File: config.mk
export PLATFORM = asap7
export DESIGN_NAME = mem_arbiter_flat
export DESIGN_NICKNAME = d
export VERILOG_FILES = /design/src/rtl/mem_arbiter_if.sv /design/src/rtl/mem_arbiter.sv /design/src/flat_wrapper.sv
export SDC_FILE = /design/constraint.sdc
export NUM_CORES = 1
export LEC_CHECK = 0
export ABC_AREA = 1
export ABC_CLOCK_PERIOD_IN_PS = 400
export BUFFER_PORTS_ARGS = -buffer_cell BUFx2_ASAP7_75t_R
export CAP_MARGIN = 15
export CORE_AREA = 0.5 0.5 15.6 14.3
export CORNER = WC
export DETAILED_ROUTE_END_ITERATION = 16
export DIE_AREA = 0 0 16.1 14.8
export HOLD_SLACK_MARGIN = 3.0
export PLACE_DENSITY = 0.83
export SETUP_SLACK_MARGIN = 5.0
export SLEW_MARGIN = 20
export SYNTH_ARGS = -nofsm -noshare
export SYNTH_HDL_FRONTEND = slang
export SYNTH_SLANG_ARGS = --single-unit
File: constraint.sdc
# times in ps, capacitances in fF
create_clock -name clk -period 400 [get_ports clk]
set_input_delay 60 -clock clk [delete_from_list [all_inputs] [get_ports clk]]
set_output_delay 60 -clock clk [all_outputs]
set_load 3 [all_outputs]
File: src/rtl/mem_arbiter_if.sv
// Request/response bundle between the two masters, the arbiter and the word memory.
// slave = arbiter side, master = requester/memory environment side.
interface mem_arbiter_if #(
    parameter int ADDR_W = 24,
    parameter int DATA_W = 32
);
    logic              m0_req;
    logic              m0_we;
    logic [ADDR_W-1:0] m0_addr;
    logic [DATA_W-1:0] m0_wdata;
    logic              m0_ack;
    logic [DATA_W-1:0] m0_rdata;

    logic              m1_req;
    logic              m1_we;
    logic [ADDR_W-1:0] m1_addr;
    logic [DATA_W-1:0] m1_wdata;
    logic              m1_ack;
    logic [DATA_W-1:0] m1_rdata;

    logic              busy;
    logic              mem_enable;
    logic              mem_write;
    logic [ADDR_W-1:0] mem_addr;
    logic [DATA_W-1:0] mem_din;
    logic [DATA_W-1:0] mem_dout;

    modport slave (
        input  m0_req, m0_we, m0_addr, m0_wdata,
        input  m1_req, m1_we, m1_addr, m1_wdata,
        input  mem_dout,
        output m0_ack, m0_rdata, m1_ack, m1_rdata,
        output busy, mem_enable, mem_write, mem_addr, mem_din
    );

    modport master (
        output m0_req, m0_we, m0_addr, m0_wdata,
        output m1_req, m1_we, m1_addr, m1_wdata,
        output mem_dout,
        input  m0_ack, m0_rdata, m1_ack, m1_rdata,
        input  busy, mem_enable, mem_write, mem_addr, mem_din
    );
endinterface

File: src/rtl/mem_arbiter.sv
// Two-master arbiter/sequencer for a single-port word memory; req edge N -> mem access N+1 -> ack N+2.
// Backpressure: losing/late requests simply wait with req held; one access per 3 cycles at most.
module mem_arbiter #(
    parameter int ADDR_W     = 24,
    parameter int DATA_W     = 32,
    parameter bit FIXED_PRIO = 1'b0
) (
    input  logic          clk,
    input  logic          rst,
    mem_arbiter_if.slave  bus
);
    typedef enum logic [1:0] {
        IDLE = 2'd0,
        BUSY = 2'd1,
        DONE = 2'd2
    } state_t;

    typedef struct packed {
        logic              we;
        logic [ADDR_W-1:0] addr;
        logic [DATA_W-1:0] wdata;
    } req_t;

    state_t            state_q, state_d;
    logic              rr_ptr_q, rr_ptr_d;
    logic              gnt_id_q, gnt_id_d;
    logic              mem_enable_q, mem_enable_d;
    logic              mem_write_q, mem_write_d;
    logic [ADDR_W-1:0] mem_addr_q, mem_addr_d;
    logic [DATA_W-1:0] mem_din_q, mem_din_d;
    logic              m0_ack_q, m0_ack_d;
    logic              m1_ack_q, m1_ack_d;
    logic [DATA_W-1:0] m0_rdata_q, m0_rdata_d;
    logic [DATA_W-1:0] m1_rdata_q, m1_rdata_d;

    logic              win_id;
    req_t              m0_cmd, m1_cmd, win_cmd;

    assign m0_cmd  = '{we: bus.m0_we, addr: bus.m0_addr, wdata: bus.m0_wdata};
    assign m1_cmd  = '{we: bus.m1_we, addr: bus.m1_addr, wdata: bus.m1_wdata};
    assign win_cmd = win_id ? m1_cmd : m0_cmd;

    // A lone requester always wins; ties go to rr_ptr owner, or m0 in fixed mode.
    always_comb begin
        win_id = bus.m1_req;
        if (bus.m0_req && bus.m1_req) begin
            win_id = FIXED_PRIO ? 1'b0 : rr_ptr_q;
        end
    end

    always_comb begin
        state_d      = state_q;
        rr_ptr_d     = rr_ptr_q;
        gnt_id_d     = gnt_id_q;
        mem_enable_d = mem_enable_q;
        mem_write_d  = mem_write_q;
        mem_addr_d   = mem_addr_q;
        mem_din_d    = mem_din_q;
        m0_rdata_d   = m0_rdata_q;
        m1_rdata_d   = m1_rdata_q;
        m0_ack_d     = 1'b0;
        m1_ack_d     = 1'b0;

        case (state_q)
            IDLE: begin
                if (bus.m0_req || bus.m1_req) begin
                    state_d      = BUSY;
                    gnt_id_d     = win_id;
                    mem_enable_d = 1'b1;
                    mem_write_d  = win_cmd.we;
                    mem_addr_d   = win_cmd.addr;
                    mem_din_d    = win_cmd.wdata;
                    if (!FIXED_PRIO) begin
                        rr_ptr_d = ~win_id;
                    end
                end
            end
            BUSY: begin
                // mem did its access on the negedge inside this cycle, so mem_dout is valid now
                state_d      = DONE;
                mem_enable_d = 1'b0;
                mem_write_d  = 1'b0;
                if (gnt_id_q) begin
                    m1_rdata_d = bus.mem_dout;
                    m1_ack_d   = 1'b1;
                end else begin
                    m0_rdata_d = bus.mem_dout;
                    m0_ack_d   = 1'b1;
                end
            end
            DONE: begin
                state_d = IDLE;
            end
            default: begin
                state_d = IDLE;
            end
        endcase
    end

    always_ff @(posedge clk) begin
        if (rst) begin
            state_q      <= IDLE;
            rr_ptr_q     <= 1'b0;
            gnt_id_q     <= 1'b0;
            mem_enable_q <= 1'b0;
            mem_write_q  <= 1'b0;
            mem_addr_q   <= '0;
            mem_din_q    <= '0;
            m0_ack_q     <= 1'b0;
            m1_ack_q     <= 1'b0;
            m0_rdata_q   <= '0;
            m1_rdata_q   <= '0;
        end else begin
            state_q      <= state_d;
            rr_ptr_q     <= rr_ptr_d;
            gnt_id_q     <= gnt_id_d;
            mem_enable_q <= mem_enable_d;
            mem_write_q  <= mem_write_d;
            mem_addr_q   <= mem_addr_d;
            mem_din_q    <= mem_din_d;
            m0_ack_q     <= m0_ack_d;
            m1_ack_q     <= m1_ack_d;
            m0_rdata_q   <= m0_rdata_d;
            m1_rdata_q   <= m1_rdata_d;
        end
    end

    assign bus.busy       = (state_q != IDLE);
    assign bus.mem_enable = mem_enable_q;
    assign bus.mem_write  = mem_write_q;
    assign bus.mem_addr   = mem_addr_q;
    assign bus.mem_din    = mem_din_q;
    assign bus.m0_ack     = m0_ack_q;
    assign bus.m1_ack     = m1_ack_q;
    assign bus.m0_rdata   = m0_rdata_q;
    assign bus.m1_rdata   = m1_rdata_q;

endmodule

File: src/flat_wrapper.sv
// flat-port wrapper written by rule: the top's interface ports become plain ports
module mem_arbiter_flat 
#(
    parameter int ADDR_W     = 24,
    parameter int DATA_W     = 32,
    parameter bit FIXED_PRIO = 1'b0
)
  (clk, rst, bus_m0_req, bus_m0_we, bus_m0_addr, bus_m0_wdata, bus_m1_req, bus_m1_we, bus_m1_addr, bus_m1_wdata, bus_mem_dout, bus_m0_ack, bus_m0_rdata, bus_m1_ack, bus_m1_rdata, bus_busy, bus_mem_enable, bus_mem_write, bus_mem_addr, bus_mem_din);
  mem_arbiter_if #(.ADDR_W(ADDR_W), .DATA_W(DATA_W)) bus_i ();
  input  logic clk;
  input  logic rst;
  input wire logic [$bits(bus_i.m0_req)-1:0] bus_m0_req;
  input wire logic [$bits(bus_i.m0_we)-1:0] bus_m0_we;
  input wire logic [$bits(bus_i.m0_addr)-1:0] bus_m0_addr;
  input wire logic [$bits(bus_i.m0_wdata)-1:0] bus_m0_wdata;
  input wire logic [$bits(bus_i.m1_req)-1:0] bus_m1_req;
  input wire logic [$bits(bus_i.m1_we)-1:0] bus_m1_we;
  input wire logic [$bits(bus_i.m1_addr)-1:0] bus_m1_addr;
  input wire logic [$bits(bus_i.m1_wdata)-1:0] bus_m1_wdata;
  input wire logic [$bits(bus_i.mem_dout)-1:0] bus_mem_dout;
  output wire logic [$bits(bus_i.m0_ack)-1:0] bus_m0_ack;
  output wire logic [$bits(bus_i.m0_rdata)-1:0] bus_m0_rdata;
  output wire logic [$bits(bus_i.m1_ack)-1:0] bus_m1_ack;
  output wire logic [$bits(bus_i.m1_rdata)-1:0] bus_m1_rdata;
  output wire logic [$bits(bus_i.busy)-1:0] bus_busy;
  output wire logic [$bits(bus_i.mem_enable)-1:0] bus_mem_enable;
  output wire logic [$bits(bus_i.mem_write)-1:0] bus_mem_write;
  output wire logic [$bits(bus_i.mem_addr)-1:0] bus_mem_addr;
  output wire logic [$bits(bus_i.mem_din)-1:0] bus_mem_din;
  assign bus_i.m0_req = bus_m0_req;
  assign bus_i.m0_we = bus_m0_we;
  assign bus_i.m0_addr = bus_m0_addr;
  assign bus_i.m0_wdata = bus_m0_wdata;
  assign bus_i.m1_req = bus_m1_req;
  assign bus_i.m1_we = bus_m1_we;
  assign bus_i.m1_addr = bus_m1_addr;
  assign bus_i.m1_wdata = bus_m1_wdata;
  assign bus_i.mem_dout = bus_mem_dout;
  assign bus_m0_ack = bus_i.m0_ack;
  assign bus_m0_rdata = bus_i.m0_rdata;
  assign bus_m1_ack = bus_i.m1_ack;
  assign bus_m1_rdata = bus_i.m1_rdata;
  assign bus_busy = bus_i.busy;
  assign bus_mem_enable = bus_i.mem_enable;
  assign bus_mem_write = bus_i.mem_write;
  assign bus_mem_addr = bus_i.mem_addr;
  assign bus_mem_din = bus_i.mem_din;
  mem_arbiter #(.ADDR_W(ADDR_W), .DATA_W(DATA_W), .FIXED_PRIO(FIXED_PRIO)) u_core (.clk(clk), .rst(rst), .bus(bus_i));
endmodule
# Yosys cells after proc, flatten, opt, wreduce, memory -nomap -nowiden
# Cells that the tools add are included.
[op_classes]
n_addsub = 0
n_mul = 0
div = 0
magnitude_cmp = 0
n_eq_ne = 2
shift = 0
muxes = 10
n_bitwise = 3
reduce_logical = 10
[ops]
columns = ["operator", "count"]
rows = [
  ["$mux W57", 1],
  ["$reduce_and A2 Y1", 4],
  ["$mux W1", 5],
  ["$pmux W1 S2", 2],
  ["$pmux W2 S2", 1],
  ["$reduce_bool A2 Y1", 2],
  ["$not A1 Y1", 3],
  ["$eq A2 B1 Y1 const B", 1],
  ["$logic_not A2 Y1", 1],
  ["$mux W2", 1],
  ["$ne A2 B1 Y1 const B", 1],
  ["$reduce_or A2 Y1", 1],
  ["$logic_and A1 B1 Y1", 1],
  ["$logic_or A1 B1 Y1", 1],
]
[totals]
reg_bits = 128
latch_bits = 0
mem_bits_rw = 0
romBits = 0
in_bits = 150
wordCells = 36
memories = 0

# Logic depth before layout (Yosys ltp)
[depth]
depth_word = 5
mapped_depth = 8
ltp_nobuf = 5

# Least setup slack after synthesis
# OpenSTA, ideal clock, no wires.
[synth_path]
path_kind = "register -> register"
from = "register u_core.state_q[1]"
to = "register u_core.mem_din_q[10] (netlist: u_core.bus.mem_din[10])"
setup_ps = 29.9
arrival_time_ps = 326.3
t_required_ps = 370.1
path_slack_ps = 43.8
stages_incl_launch_ff = 8
n_path_buf = 2
period_less_slack_ps = 356.2
path_cell_list = "DFFHQNx1 NAND2x2 NOR2x2 INVx2 BUFx6f BUFx4f NAND2x1 AOI21x1"
[synth_between]
elab_chain_cells = 2
[synth_rtl]
columns = ["item", "line_no", "rtl"]
rows = [
  ["start: declaration", "mem_arbiter.sv:24", "state_t state_q, state_d;"],
  ["start signal: assignment", "mem_arbiter.sv:114", "state_q <= state_d;"],
  ["$logic_not A2 Y1", "mem_arbiter.sv:64", "case (state_q)"],
  ["$reduce_and A2 Y1 (no source line)", "n/a", ""],
  ["end signal: assignment", "mem_arbiter.sv:120", "mem_din_q <= mem_din_d;"],
  ["end: declaration", "mem_arbiter.sv:30", "logic [DATA_W-1:0] mem_din_q, mem_din_d;"],
]
# Every way passes these cells.
# A chain may end at the register's enable or synchronous reset.

# Worst setup path in the final report
[layout_path]
from = "register u_core.state_q[1]"
to = "register u_core.mem_din_q[23] (netlist: u_core.bus.mem_din[23])"
# The elaborated chain is that of the path after synthesis.

==> impl_metrics.env <==
export IMPL_synthAdderAreaFrac_pct=0
export IMPL_tightest_slew_ps=284.2
export IMPL_drive_above_1_share_pct=39.07
export IMPL_drc=0
export IMPL_post_drt_wl_per_cell_um=1.786
export IMPL_ys_types=20
export IMPL_htreeDepth=4
export IMPL_synthMostInstantiatedCell="INVx1"
export IMPL_finalCriticalPeriod_ps=388.9
export IMPL_worstSetupStartpointType="register"
export IMPL_slew_violations=0
export IMPL_insertion_delay_ps=123
export IMPL_powerDensity_nw_per_um2=6297
export IMPL_drt_iter0_markers=125
export IMPL_synth_comb_area_leader="compound AO/OA/AOI/OAI gates"
export IMPL_path_class="reg -> reg"
export IMPL_areaGrowthSynthToFinish_pct=39.19
export IMPL_synth_area_leaders="DFFHQNx1 (35%), AOI21x1 (19%), OAI21x1 (13%), INVx1 (11%), AOI211x1 (9.1%)"
export IMPL_synth_flop_cell="DFFHQNx1"
export IMPL_rows=50
export IMPL_p_leak_nw=1733
export IMPL_place_hpwl_mm=1.708
export IMPL_avgSynthCellArea_um2=0.1179
export IMPL_vdd_drop_max_mv=3.643
export IMPL_cap_viol_max_count=0
export IMPL_yosys_warnings=1
export IMPL_synth_top_area_share_pct=34.84
export IMPL_grt_pass1_vias=8981
export IMPL_dieArea_um2=238.3
export IMPL_nNetsFinal=1491
export IMPL_ys_ff_latch=128
export IMPL_ant_nets=0
export IMPL_skew_ps=8.327
export IMPL_cp_slowest_cell="DFFHQNx1"
export IMPL_syn_area_um2=107.1
export IMPL_clock_path_buffers=2
export IMPL_yosys_area_share_simple_pct=6.492
export IMPL_worstHoldPathType="in -> reg"
export IMPL_portBuffers=274
export IMPL_grt_pass1_wl_mm=4.210
export IMPL_clk_pin_slew_ps=24
export IMPL_cts_buffers=17
export IMPL_fin_ws_ps=11.05
export IMPL_synth_xor_area_share_pct=0
export IMPL_routed_wl_mm=2.597
export IMPL_viasPerCell=6.390
export IMPL_rsz0062_at_grt="true"
export IMPL_timing_slew_headroom_pct=11.19
export IMPL_cts_tree="done"
export IMPL_path_cells="NAND2x2, NOR2x2, BUFx6f, BUFx10, OAI21x1, BUFx2, AOI21x1"
export IMPL_synth_area_leader_cell="DFFHQNx1"
export IMPL_arrival_ps=480
export IMPL_yosys_top_cells_count="INVx1 (272), AOI21x1 (179), DFFHQNx1 (128)"
export IMPL_place_ws_ps=37.43
export IMPL_path_max_fanout=17
export IMPL_dr_pass1_iters=3
export IMPL_grt_max_degree=61
export IMPL_die_x_um=16.10
export IMPL_clock_root_buffer="BUFx4"
export IMPL_cpPeakStageDelay_ps=103
export IMPL_fillerInstances=854
export IMPL_coreArea_um2=202.7
export IMPL_die_y_um=14.80
export IMPL_synth_compound_area_share_pct=42.00
export IMPL_n_antenna_cell=0
export IMPL_rrSetupSlack_ps=11
export IMPL_hold_viol=0
export IMPL_synth_sequential_area_ratio_pct=34.84
export IMPL_required_ps=491
export IMPL_timing_fmax_mhz=2571
export IMPL_place_congestion=0.5721
export IMPL_finalSetupViolCount=0
export IMPL_io_pins=275
export IMPL_vias=9291
export IMPL_grt_use_total_pct=13.61
export IMPL_fin_crit_sh_pct=97.24
export IMPL_critPathCaptureType="register"
export IMPL_clock_sinks=128
export IMPL_status="finished clean"
export IMPL_synthCells=909
export IMPL_grt_ovfl_total=0
export IMPL_start_util_pct=52.86
export IMPL_synthesis_nets=1059
export IMPL_synthArstFlopShare_pct=0
export IMPL_finalSetupTns_ps=0
[cells in the final DEF (no fill, tap or decap)]
cell type	Yosys	final
NAND2x2	1	1
CKINVDCx5p33	0	2
INVx5	0	2
INVx6	0	2
AND3x1	3	3
OAI21x1	122	122
AO21x1	1	1
NAND3x1	2	2
BUFx3	13	6
DFFHQNx1	128	127
BUFx5	0	7
DFFHQNx3	0	1
INVx4	0	2
AOI21x1	179	179
AND2x2	3	3
OR3x1	1	1
BUFx10	0	18
BUFx24	0	1
CKINVDCx6p67	0	4
INVx1	272	272
NOR3x1	1	1
AOI211x1	56	56
OR2x2	1	1
BUFx4	0	3
CKINVDCx8	0	5
NOR2x2	2	2
BUFx2	55	458
BUFx6f	2	11
NAND2x1	61	61
[kinds of logic after synthesis]
kind of cell,Yosys count
AOI/OAI and AO/OA,358
buffers and inverters,348
DFF,128
and+or+nand+nor,75
[critical path: cells and delay by family, from the launching register on]
kind,cells,cell delay [ps]
AO/OA/AOI/OAI,2,41
buffers and inverters,3,137
flip-flops,1,103
AND/OR/NAND/NOR,2,63
[flip-flops by register name, indices dropped and copies added, names as in the netlist]
| name | count |
|---|---|
| u_core.gnt_id_q | 1 |
| u_core.bus.m1_rdata | 32 |
| u_core.bus.m0_rdata | 32 |
| u_core.bus.mem_din | 32 |
| u_core.bus.mem_addr | 24 |
| u_core.bus.m0_ack | 1 |
| u_core.bus.m1_ack | 1 |
| u_core.rr_ptr_q | 1 |
| u_core.bus.mem_write | 1 |
| u_core.bus.mem_enable | 1 |
| u_core.state_q | 2 |
[routing by layer]
| metal | track usage [%] | wire [um] |
|---|---|---|
| M2 | 28.68 | 861 |
| M3 | 28.80 | 1312 |
| M4 | 4.834 | 313 |
| M5 | 3.549 | 108 |
| M6 | 0 | 0 |
| M7 | 0 | 0 |
[final timing paths]
kind / start / to / cells past startpoint
setup / recovery: u_core.state_q[1] / u_core.bus.mem_din[23] / 7
hold / removal: rst / u_core.bus.m0_rdata[13] / 4
setup reg to reg: u_core.state_q[1] / u_core.bus.mem_din[23] / 7
hold reg to reg: u_core.bus.mem_enable / u_core.bus.mem_enable / 2
[cell type report]
cell class                      count  area [um^2]  area share, %
Clock buffer                       18        3.805          2.552
Clock inverter                     14        3.980          2.669
Inverter                          275        12.17          8.164
Multi-Input combinational cell    433        51.95          34.84
Sequential cell                   128        37.35          25.05
Tap cell                          100        2.916          1.955
Timing Repair Buffer              486        36.95          24.78
[what timing repair did]
action	4_1_cts	5_1_grt
endpoints found under the setup margin	0	38
endpoints found under the hold margin	122	2
hold buffers	178	2
setup buffers	0	2
resized for setup	0	2
[power breakdown]
group / internal (mW) / switching [mW]
clock: 0.182 / 0.158
sequential: 0.333 / 0.00665
combinational: 0.103 / 0.155
total: 0.618 / 0.319
[through the flow]
stage | power [mW] | hold WS (ps) | instance area [um^2] | utilization [%] | instances
global placement | 0.5748 | 96.46 | 128.0 | 63.14 | 1240
floorplan | 0.5174 | 74.59 | 107.1 | - | 909
global route | 0.9643 | 4.759 | 149.1 | 73.58 | 1454
finish | 0.9390 | 9.502 | 149.1 | 73.58 | 1454
detailed placement | 0.5770 | 97.00 | 128.0 | 63.14 | 1240
CTS | 0.9376 | 3.369 | 148.7 | 73.38 | 1450
No activity file was read; power rests on OpenSTA's default activity.
